===== src/rtl/pi_gpio_rx.sv =====
// Raspberry Pi GPIO byte receiver: synchronizes strobe/data, captures one image frame, then waits for rearm.
// Optional idle-timeout abort in RECV is compiled in with PI_RX_TIMEOUT_EN.
module pi_gpio_rx #(
    parameter int FRAME_BYTES    = 1800,
    parameter int SYNC_STAGES    = 2,
    parameter int TIMEOUT_CYCLES = 65535
) (
    input  logic        pi_clk,
    input  logic        rst,
    input  logic [7:0]  pi_data,
    input  logic        pi_strobe,
    input  logic        rearm,
    output logic [7:0]  gpio_pin,
    output logic        write_enable,
    output logic [10:0] byte_count,
    output logic        frame_done,
    output logic        busy,
    output logic        overrun,
    output logic        timeout_err
);
    typedef enum logic [1:0] {IDLE = 2'd0, RECV = 2'd1, DONE = 2'd2} state_t;
    localparam logic [10:0] FRAME_LAST = 11'(FRAME_BYTES);

    logic [SYNC_STAGES-1:0] strobe_sync_r;
    logic [7:0]             data_sync_r [SYNC_STAGES];
    logic [SYNC_STAGES-1:0] settle_r;
    logic                   strobe_prev_r;
    logic                   strobe_s;
    logic                   edge_s;
    logic                   expire_s;
    logic [10:0]            count_inc_s;
    logic                   last_s;
    state_t                 state_r;
    state_t                 state_next_s;

    logic [7:0]  gpio_pin_r,     gpio_pin_next_s;
    logic        write_enable_r, write_enable_next_s;
    logic [10:0] byte_count_r,   byte_count_next_s;
    logic        frame_done_r,   frame_done_next_s;
    logic        overrun_r,      overrun_next_s;

    // Until the chain has refilled after reset, the previous-strobe register is held high
    // so a strobe already high at reset release is not mistaken for a rising edge.
    assign strobe_s    = strobe_sync_r[SYNC_STAGES-1];
    assign edge_s      = strobe_s & ~strobe_prev_r & settle_r[SYNC_STAGES-1];
    assign count_inc_s = (byte_count_r == FRAME_LAST) ? byte_count_r : byte_count_r + 11'd1;
    assign last_s      = (count_inc_s == FRAME_LAST);

    // Synchronizer chains for the asynchronous Pi signals plus edge-detect history.
    always_ff @(posedge pi_clk) begin
        if (rst) begin
            strobe_sync_r <= '0;
            settle_r      <= '0;
            strobe_prev_r <= 1'b0;
            for (int i = 0; i < SYNC_STAGES; i++) begin
                data_sync_r[i] <= 8'd0;
            end
        end else begin
            strobe_sync_r  <= {strobe_sync_r[SYNC_STAGES-2:0], pi_strobe};
            settle_r       <= {settle_r[SYNC_STAGES-2:0], 1'b1};
            strobe_prev_r  <= settle_r[SYNC_STAGES-1] ? strobe_s : 1'b1;
            data_sync_r[0] <= pi_data;
            for (int i = 1; i < SYNC_STAGES; i++) begin
                data_sync_r[i] <= data_sync_r[i-1];
            end
        end
    end

    // State register.
    always_ff @(posedge pi_clk) begin
        if (rst) begin
            state_r <= IDLE;
        end else begin
            state_r <= state_next_s;
        end
    end

    // Next-state logic.
    always_comb begin
        state_next_s = state_r;
        case (state_r)
            IDLE: begin
                if (edge_s) state_next_s = last_s ? DONE : RECV;
                else        state_next_s = IDLE;
            end
            RECV: begin
                if (edge_s)        state_next_s = last_s ? DONE : RECV;
                else if (expire_s) state_next_s = IDLE;
                else               state_next_s = RECV;
            end
            DONE: begin
                if (rearm) state_next_s = IDLE;
                else       state_next_s = DONE;
            end
            default: state_next_s = IDLE;
        endcase
    end

    // Output next-value logic; a rearm in DONE takes priority over a coincident edge.
    always_comb begin
        gpio_pin_next_s     = gpio_pin_r;
        write_enable_next_s = 1'b0;
        byte_count_next_s   = byte_count_r;
        frame_done_next_s   = 1'b0;
        overrun_next_s      = overrun_r;
        case (state_r)
            IDLE, RECV: begin
                if (edge_s) begin
                    gpio_pin_next_s     = data_sync_r[SYNC_STAGES-1];
                    write_enable_next_s = 1'b1;
                    byte_count_next_s   = count_inc_s;
                    frame_done_next_s   = last_s;
                end else if (expire_s) begin
                    byte_count_next_s   = 11'd0;
                end else begin
                    byte_count_next_s   = byte_count_r;
                end
            end
            DONE: begin
                if (rearm) begin
                    byte_count_next_s = 11'd0;
                    overrun_next_s    = 1'b0;
                end else if (edge_s) begin
                    overrun_next_s    = 1'b1;
                end else begin
                    overrun_next_s    = overrun_r;
                end
            end
            default: begin
                byte_count_next_s = 11'd0;
            end
        endcase
    end

    // Output registers.
    always_ff @(posedge pi_clk) begin
        if (rst) begin
            gpio_pin_r     <= 8'd0;
            write_enable_r <= 1'b0;
            byte_count_r   <= 11'd0;
            frame_done_r   <= 1'b0;
            overrun_r      <= 1'b0;
        end else begin
            gpio_pin_r     <= gpio_pin_next_s;
            write_enable_r <= write_enable_next_s;
            byte_count_r   <= byte_count_next_s;
            frame_done_r   <= frame_done_next_s;
            overrun_r      <= overrun_next_s;
        end
    end

    assign gpio_pin     = gpio_pin_r;
    assign write_enable = write_enable_r;
    assign byte_count   = byte_count_r;
    assign frame_done   = frame_done_r;
    assign busy         = (state_r == RECV);
    assign overrun      = overrun_r;

`ifdef PI_RX_TIMEOUT_EN
    localparam int TMO_W = $clog2(TIMEOUT_CYCLES + 1);
    logic [TMO_W-1:0] tmo_cnt_r;
    logic             timeout_err_r;

    assign expire_s = (state_r == RECV) && !edge_s &&
                      (tmo_cnt_r == TMO_W'(TIMEOUT_CYCLES - 1));

    // Idle-cycle counter, restarted by every edge and held at zero outside RECV.
    always_ff @(posedge pi_clk) begin
        if (rst) begin
            tmo_cnt_r <= '0;
        end else if ((state_r != RECV) || edge_s) begin
            tmo_cnt_r <= '0;
        end else begin
            tmo_cnt_r <= tmo_cnt_r + TMO_W'(1);
        end
    end

    // Sticky abort flag, cleared only by a rearm from DONE.
    always_ff @(posedge pi_clk) begin
        if (rst) begin
            timeout_err_r <= 1'b0;
        end else if ((state_r == DONE) && rearm) begin
            timeout_err_r <= 1'b0;
        end else if (expire_s) begin
            timeout_err_r <= 1'b1;
        end else begin
            timeout_err_r <= timeout_err_r;
        end
    end

    assign timeout_err = timeout_err_r;
`else
    // TIMEOUT_CYCLES has no role when the timeout is compiled out.
    assign expire_s    = 1'b0;
    assign timeout_err = 1'b0 & (TIMEOUT_CYCLES > 0);
`endif
endmodule


===== config.mk =====
export PLATFORM = ihp-sg13g2
export DESIGN_NAME = pi_gpio_rx
export DESIGN_NICKNAME = d
export VERILOG_FILES = /design/src/rtl/pi_gpio_rx.sv
export SDC_FILE = /design/constraint.sdc
export NUM_CORES = 1
export LEC_CHECK = 0
export ABC_AREA = 1
export BUFFER_PORTS_ARGS = -buffer_cell sg13g2_buf_2
export CAP_MARGIN = 20
export CELL_PAD_IN_SITES_DETAIL_PLACEMENT = 0
export CELL_PAD_IN_SITES_GLOBAL_PLACEMENT = 1
export CORE_ASPECT_RATIO = 1.2
export CORE_MARGIN = 22
export CORE_UTILIZATION = 40
export CTS_BUF_LIST = sg13g2_buf_4 sg13g2_buf_8 sg13g2_buf_16
export CTS_CLUSTER_SIZE = 8
export DETAILED_ROUTE_END_ITERATION = 8
export PLACE_DENSITY = 0.79
export SYNTH_ARGS = -nofsm -noshare
export SYNTH_HDL_FRONTEND = slang
export SYNTH_SLANG_ARGS = --single-unit

===== constraint.sdc =====
create_clock -name pi_clk -period 1.1 [get_ports pi_clk]
set_input_delay 0 -clock pi_clk [delete_from_list [all_inputs] [get_ports pi_clk]]
set_output_delay 0 -clock pi_clk [all_outputs]
set_load 0.005 [all_outputs]

==> impl_results.md, run 1 <==
* Drt total wl at between 5000 and 6000 um
* Ys Warns at 1
* Top cell type's share of synthesized area at 0.635
* Commonest non-fill, non-tap cell in the layout: tiehi
* Worst skew pair latency at ~0.23 ns
* Post-synthesis cell type count at 25
* DP Cell Count at 296
* Seq/Total Area, Yosys at 0.635
* Hold path startpoint: rst
* Endpoint of the worst-slack reg-to-reg timing path: byte_count[10]$_SDFFE_PP0P_
* Via count of the first global-routing pass at approximately 1.5k
* Req. time, crit path at between 1 and 1.5 ns
* R2R Path Start: byte_count[0]$_SDFFE_PP0P_
* Fillers at about 470
* Port Buffer Count at 34
* Residual DRC at 0
* First-pass GRT wire length at 9400 um
* Max-slew headroom at 0.933
* Most frequent cells in the layout: 45 x tiehi, 41 x dfrbpq_1, 39 x buf_2
* # Max-Cap Violations at 0
* Setup WS post-layout at -0.0400 ns
* Number of CTS-inserted buffers at 9
* Final Max Tran Viols at 0
* Routed len/inst at approximately 18 um
* GPL Wtd Cong at between 0.4 and 0.5
* Initial antenna violation count at 0
* Reg2Reg Setup Slack at -0.04 ns
* Antenna Cells at 0
* Global-route usage over all layers at 0.0469
* Final worst-path cycle share at 1.04
* Core area at about 0.0083 mm2
* Syn Area/Cell at approximately 18 um2
* Skew final at 0.00570 ns
* CP endpoint kind: register
* Outcome: finished, violations left
* Fin cells at roughly 330
* Worst reg-to-reg path cell count at 9
* Flops & latches, synth at between 40 and 50
* Vias per cell at 4.61
* 1st-iter DRT viols at 37
* TritonCTS clock tree: built
* Crit path max fanout at 4
* Nets at about 340
* Clock sinks at 45
* Synth Cell Area at ~0.0035 mm2
* Hold Crit Depth at 2
* Unrepaired setup endpoints after global routing: true
* Worst hold endpoint: settle_r[0]$_DFF_P_
* Synth area leader: dfrbpq_1
* FMAX at just under 900 MHz
* Max-fanout violation count at 0
* Longest Clk Path Bufs at 2
* Synthesized netlist cell count at ~190
* Worst min path class: input pin to register
* Tapcell Cnt at 0
* I/O Pins at 36
* Cell at the root of the clock tree: buf_4
* Post-detail-place hpwl at ~4600 um
* Final core occ at 0.565
* Kind of critical path: register to register
* Post-route ant nets at 0
* Fin. Hold Viols at 0
* Placement row count at 26
* Pwr dens at about 640 mW/mm2
* Largest net degree at the start of global routing at 9
* Top cells by area, synth: dfrbpq_1 63%, nor2b_1 5.2%, o21ai_1 3.9%, inv_1 3.6%, a21oi_1 3.1%
* LEAKAGE at around 250 nW
* Worst-path clk slew at ~0.05 ns
* Vias at approximately 1.5k
* Share of cells above drive strength 1 at 0.205
* Synth-to-Final Area Change at 35.8%
* Violated checks: negative setup slack
* Global route total overflow at 0
* Die height at around 150 um
* Slew @ Worst Pin at 0.169 ns
* Post-Place Setup Slack at -0.0593 ns
* Starting Density at 0.416
* Crit path time final at roughly 1.1 ns
* VDD IR-drop max at around 5.1 mV
* Die Wd at roughly 130 um
* H-tree depth at 3
* Setup-failing EPs final at 4
* DR pass1 iterations at 4
* WP data arrival at 1.25 ns
* Die area at 0.0189 mm2
* Critical Path Start Type: register
-- timing repair --
action                     4_1_cts  5_1_grt
pin swaps                        1        3
setup buffers                    3        5
hold buffers                    11        0
setup endpoints to repair        6       17
resized for setup                5        6
hold endpoints to repair        11        0
-- cell type report --
type | count | area, um2 | share of cell area
Clock buffer | 9 | 131 | 0.0277
Inverter | 25 | 143 | 0.0304
Timing Repair Buffer | 88 | 816 | 0.173
Clock inverter | 3 | 16.3 | 0.00346
Tie cell | 46 | 334 | 0.0708
Multi-Input combinational cell | 111 | 1070 | 0.226
Sequential cell | 45 | 2210 | 0.469
-- flip-flops by register name, indices dropped and copies added (netlist names) --
name,cells
write_enable,1
state_r,2
settle_r,2
overrun,1
strobe_sync_r,2
data_sync_r,16
strobe_prev_r,1
gpio_pin,8
byte_count,11
frame_done,1
-- cell usage after synthesis, drive strengths merged --
library cell	instances
o21ai	15
nand3b	2
nor3	11
nand2b	3
nand2	8
nor2b	20
dfrbpq	45
and2	1
a21oi	12
inv	25
nand4	2
xnor2	4
a22oi	3
a21o	3
nor2	17
and3	1
tiehi	1
tielo	1
nand3	9
buf	8
-- per-stage QoR --
step           TNS [ns]  total power, mW  hold slack [ns]  cell area (um2)
2_1_floorplan         0             2.34           0.0901             3790
3_3_place_gp    -0.0400             2.37            0.154             4300
3_5_place_dp     -0.227             2.37            0.153             4300
4_1_cts         -0.0963             3.05           0.0236             4660
5_1_grt          -0.688             3.12           0.0261             4720
6_report         -0.103             3.02           0.0245             4720
-- routing by layer --
metal / GRT usage / up-vias / routed length, um
Metal4: 0 / 0 / 132
Metal5: 0 / - / 0
Metal1: - / 880 / -
Metal2: 0.131 / 603 / 3580
Metal3: 0.0633 / 23 / 2240
-- worst max path at each step --
| stage | start | end | slack (ns) | cells past startpoint |
|---|---|---|---|---|
| after CTS | byte_count[1]$_SDFFE_PP0P_ | state_r[0]$_SDFF_PP0_ | -0.03 | 8 |
| after floorplan | byte_count[1]$_SDFFE_PP0P_ | byte_count[10]$_SDFFE_PP0P_ | 0.008 | 8 |
| after detailed placement | byte_count[0]$_SDFFE_PP0P_ | byte_count[10]$_SDFFE_PP0P_ | -0.06 | 8 |
| after global placement | byte_count[2]$_SDFFE_PP0P_ | state_r[1]$_SDFF_PP0_ | -0.02 | 10 |
| final | byte_count[0]$_SDFFE_PP0P_ | byte_count[10]$_SDFFE_PP0P_ | -0.04 | 9 |
| after global routing | byte_count[0]$_SDFFE_PP0P_ | state_r[1]$_SDFF_PP0_ | -0.15 | 8 |
-- logic make-up after synthesis --
| group | after synthesis | share of synthesized area |
|---|---|---|
| compound gates | 33 | 0.0909 |
| xor+xnor | 4 | 0.0167 |
| buf+inv | 33 | 0.0575 |
| flops | 45 | 0.635 |
| other cells | 2 | 0.00418 |
| simple gates | 74 | 0.196 |
-- critical path, cell delays in order, from the launching register on --
cell,delay [ns]
dfrbpq_2,0.21
nand2_2,0.05
nor3_2,0.10
nand4_1,0.12
buf_2,0.12
nor3_2,0.14
nand2_2,0.09
nor2_2,0.08
nor2_2,0.05
nor3_2,0.08
-- power breakdown --
group / internal, mW / total, mW / switching (mW)
Combinational: 0.0581 / 0.111 / 0.0532
Sequential: 2.25 / 2.26 / 0.00710
Clock: 0.309 / 0.654 / 0.346
Total: 2.62 / 3.02 / 0.406
No activity file was read; power rests on OpenSTA's default activity.
==> run 2, diff against run 1 <==
- CORE_ASPECT_RATIO: 1.2 -> 0.7
==> run 2 against run 1 <==
Effect of this change: the flow still finishes with violations (negative setup slack); global-route usage barely moved; worst hold slack got worse by 0.0019 ns; sequential power barely moved; routed wire length rose by 4.3%; clock power barely moved; non-clock buffer count rose by 8; critical path depth fell by 1; setup slack got worse by 0.073 ns; final area rose by 2.5%; power rose by 0.12%; sequential cell count did not move; die area rose by 0.51%; critical path type unchanged; critical endpoint is now state_r[1]$_SDFF_PP0_; largest cell class unchanged.
==> impl_results.md, run 2 (synthesized netlist as in run 1, its figures left out) <==
* Outcome: finished, violations left
* Violated checks: negative setup slack
* Residual DRC at 0
* Die Wd at between 150 and 200 um
* Synth-to-Final Area Change at 39.2%
* Share of cells above drive strength 1 at 0.233
* Final Max Tran Viols at 0
* Crit path max fanout at 4
* Placement row count at 20
* Setup WS post-layout at -0.113 ns
* Max-fanout violation count at 0
* Core area at 0.00838 mm2
* Global route total overflow at 0
* Metal4 usage at 0
* Post-detail-place hpwl at around 4600 um
* Max-slew headroom at 0.922
* Number of CTS-inserted buffers at 9
* Worst min path class: input pin to register
* Crit path time final at roughly 1.2 ns
* Setup tns final at -0.300 ns
* Vias per cell at ~4.5
* Largest net degree at the start of global routing at 9
* Die area at about 0.019 mm2
* Critical Path Start Type: register
* Setup-failing EPs final at 5
* WP data arrival at 1.31 ns
* Worst skew pair latency at 0.23 ns
* Unrepaired setup endpoints after global routing: true
* Skew final at around 0.0055 ns
* Fin. Hold Viols at 0
* LEAKAGE at 242 nW
* Slowest CP cell: dfrbpq_2
* Port Buffer Count at 34
* Vias at around 1.5k
* Kind of critical path: register to register
* Psw at 410 uW
* Placed standard-cell area at about 0.0043 mm2
* Largest Register: data_sync_r
* H-tree depth at 3
* Clock share of power at 0.217
* Finished Cell Area at between 0.004 and 0.005 mm2
* Tapcell Cnt at 0
* Final core occ at 0.577
* Slew @ Worst Pin at a little under 0.2 ns
* Routed len/inst at approximately 19 um
* Req. time, crit path at around 1.2 ns
* Antenna Cells at 0
* 1st-iter DRT viols at 35
* Most frequent cells in the layout: 45 x tiehi, 43 x buf_2, 41 x dfrbpq_1
* Initial antenna violation count at 0
* VDD IR-drop max at about 4.4 mV
* Largest delay contributor family on the critical path: simple AND/OR/NAND/NOR gates
* # Max-Cap Violations at 0
* Drt total wl at 6200 um
* CP endpoint kind: register
* Worst-path clk slew at approximately 0.050 ns
* Gr busiest metal: Metal2
* Fin cells at between 300 and 400
* CP Cell Sequence: nand2_2 -> nor3_2 -> nand3_1 -> nor3_1 -> nor2b_1 -> nor2_2 -> nand4_1 -> a21oi_1
* Slowest Stage Delay on Critical Path at about 0.21 ns
* Global-route usage over all layers at 0.0467
* Reg power frac at 0.746
* Metal2 Use GR at 0.120
* TritonCTS clock tree: built
* Nets at about 350
* Largest register FFs at 16
* DP Cell Count at ~300
* Internal at between 2 and 3 mW
* Combinational power share at 0.038
* First-pass GRT wire length at between 9000 and 10000 um
* Die height at about 120 um
* Grt Metal3 use at 0.0738
* Post-Place Setup Slack at -0.0747 ns
* Pwr dens at roughly 630 mW/mm2
* Clock sinks at 45
* Final worst-path cycle share at 1.10
* CP Buf/Inv Count at 0
* Commonest non-fill, non-tap cell in the layout: tiehi
* Longest Clk Path Bufs at 2
* Cell at the root of the clock tree: buf_4
* GPL Wtd Cong at between 0.4 and 0.5
* Post-route ant nets at 0
* Sw Share at 0.135
* DR pass1 iterations at 4
* Starting Density at 0.414
* I/O Pins at 36
* Via count of the first global-routing pass at about 1.6k
* FMAX at approximately 820 MHz
-- run 2: cell count changes in the layout (fill, tap and decap cells not counted), moves of 2 or more --
cell,delta
buf_1,+3
buf_2,+4
buf_8,+2
nor3_1,-2
nor3_2,+2
-- run 2: power by group through the flow --
stage	clock network (mW)	logic [mW]	registers, mW
6_report	0.656	0.114	2.26
5_1_grt	0.727	0.128	2.25
4_1_cts	0.677	0.107	2.25
3_5_place_dp	0	0.0854	2.28
3_3_place_gp	0	0.0840	2.28
2_1_floorplan	0	0.0554	2.28
-- run 2: area by class of cell --
class / count / area, um2
Inverter: 25 / 143
Tie cell: 46 / 334
Timing Repair Buffer: 96 / 905
Fill cell: 490 / 3550
Sequential cell: 45 / 2210
Multi-Input combinational cell: 111 / 1090
Clock inverter: 3 / 16.3
Clock buffer: 9 / 131
-- run 2: path summary, 6_finish.rpt --
kind                            slack (ns)  cells past startpoint                            to                    startpoint
worst max-delay path                 -0.11                      8         state_r[1]$_SDFF_PP0_    byte_count[1]$_SDFFE_PP0P_
worst min-delay path                  0.02                      3       write_enable$_SDFF_PP0_                           rst
worst max register to register       -0.11                      8         state_r[1]$_SDFF_PP0_    byte_count[1]$_SDFFE_PP0P_
worst min register to register        0.26                      1  data_sync_r[1][1]$_SDFF_PP0_  data_sync_r[0][1]$_SDFF_PP0_
-- run 2: worst register-to-register path: stages (launching register included) --
cell and delay (ns):
dfrbpq_2 0.21, nand2_2 0.06, nor3_2 0.11, nand3_1 0.18
nor3_1 0.13, nor2b_1 0.07, nor2_2 0.08, nand4_1 0.14
a21oi_1 0.11
-- run 2: metrics by stage --
step,total power [mW],hold slack [ns]
after floorplan,2.34,0.0901
after global placement,2.37,0.153
after detailed placement,2.37,0.154
after CTS,3.04,0.0303
after global routing,3.11,0.0260
final,3.03,0.0226
-- run 2: layer usage --
metal	wire length (um)	part of all wire
Metal5	0	0
Metal4	36	0.0058
Metal3	2570	0.41
Metal2	3590	0.58
-- run 2: timing repair --
item | CTS | global route
pin swaps | 4 | 10
endpoints found under the hold margin | 10 | 0
gates resized for setup | 4 | 17
setup buffers | 4 | 8
setup endpoints to repair | 6 | 22
cloned | 0 | 0
hold buffers | 10 | 0
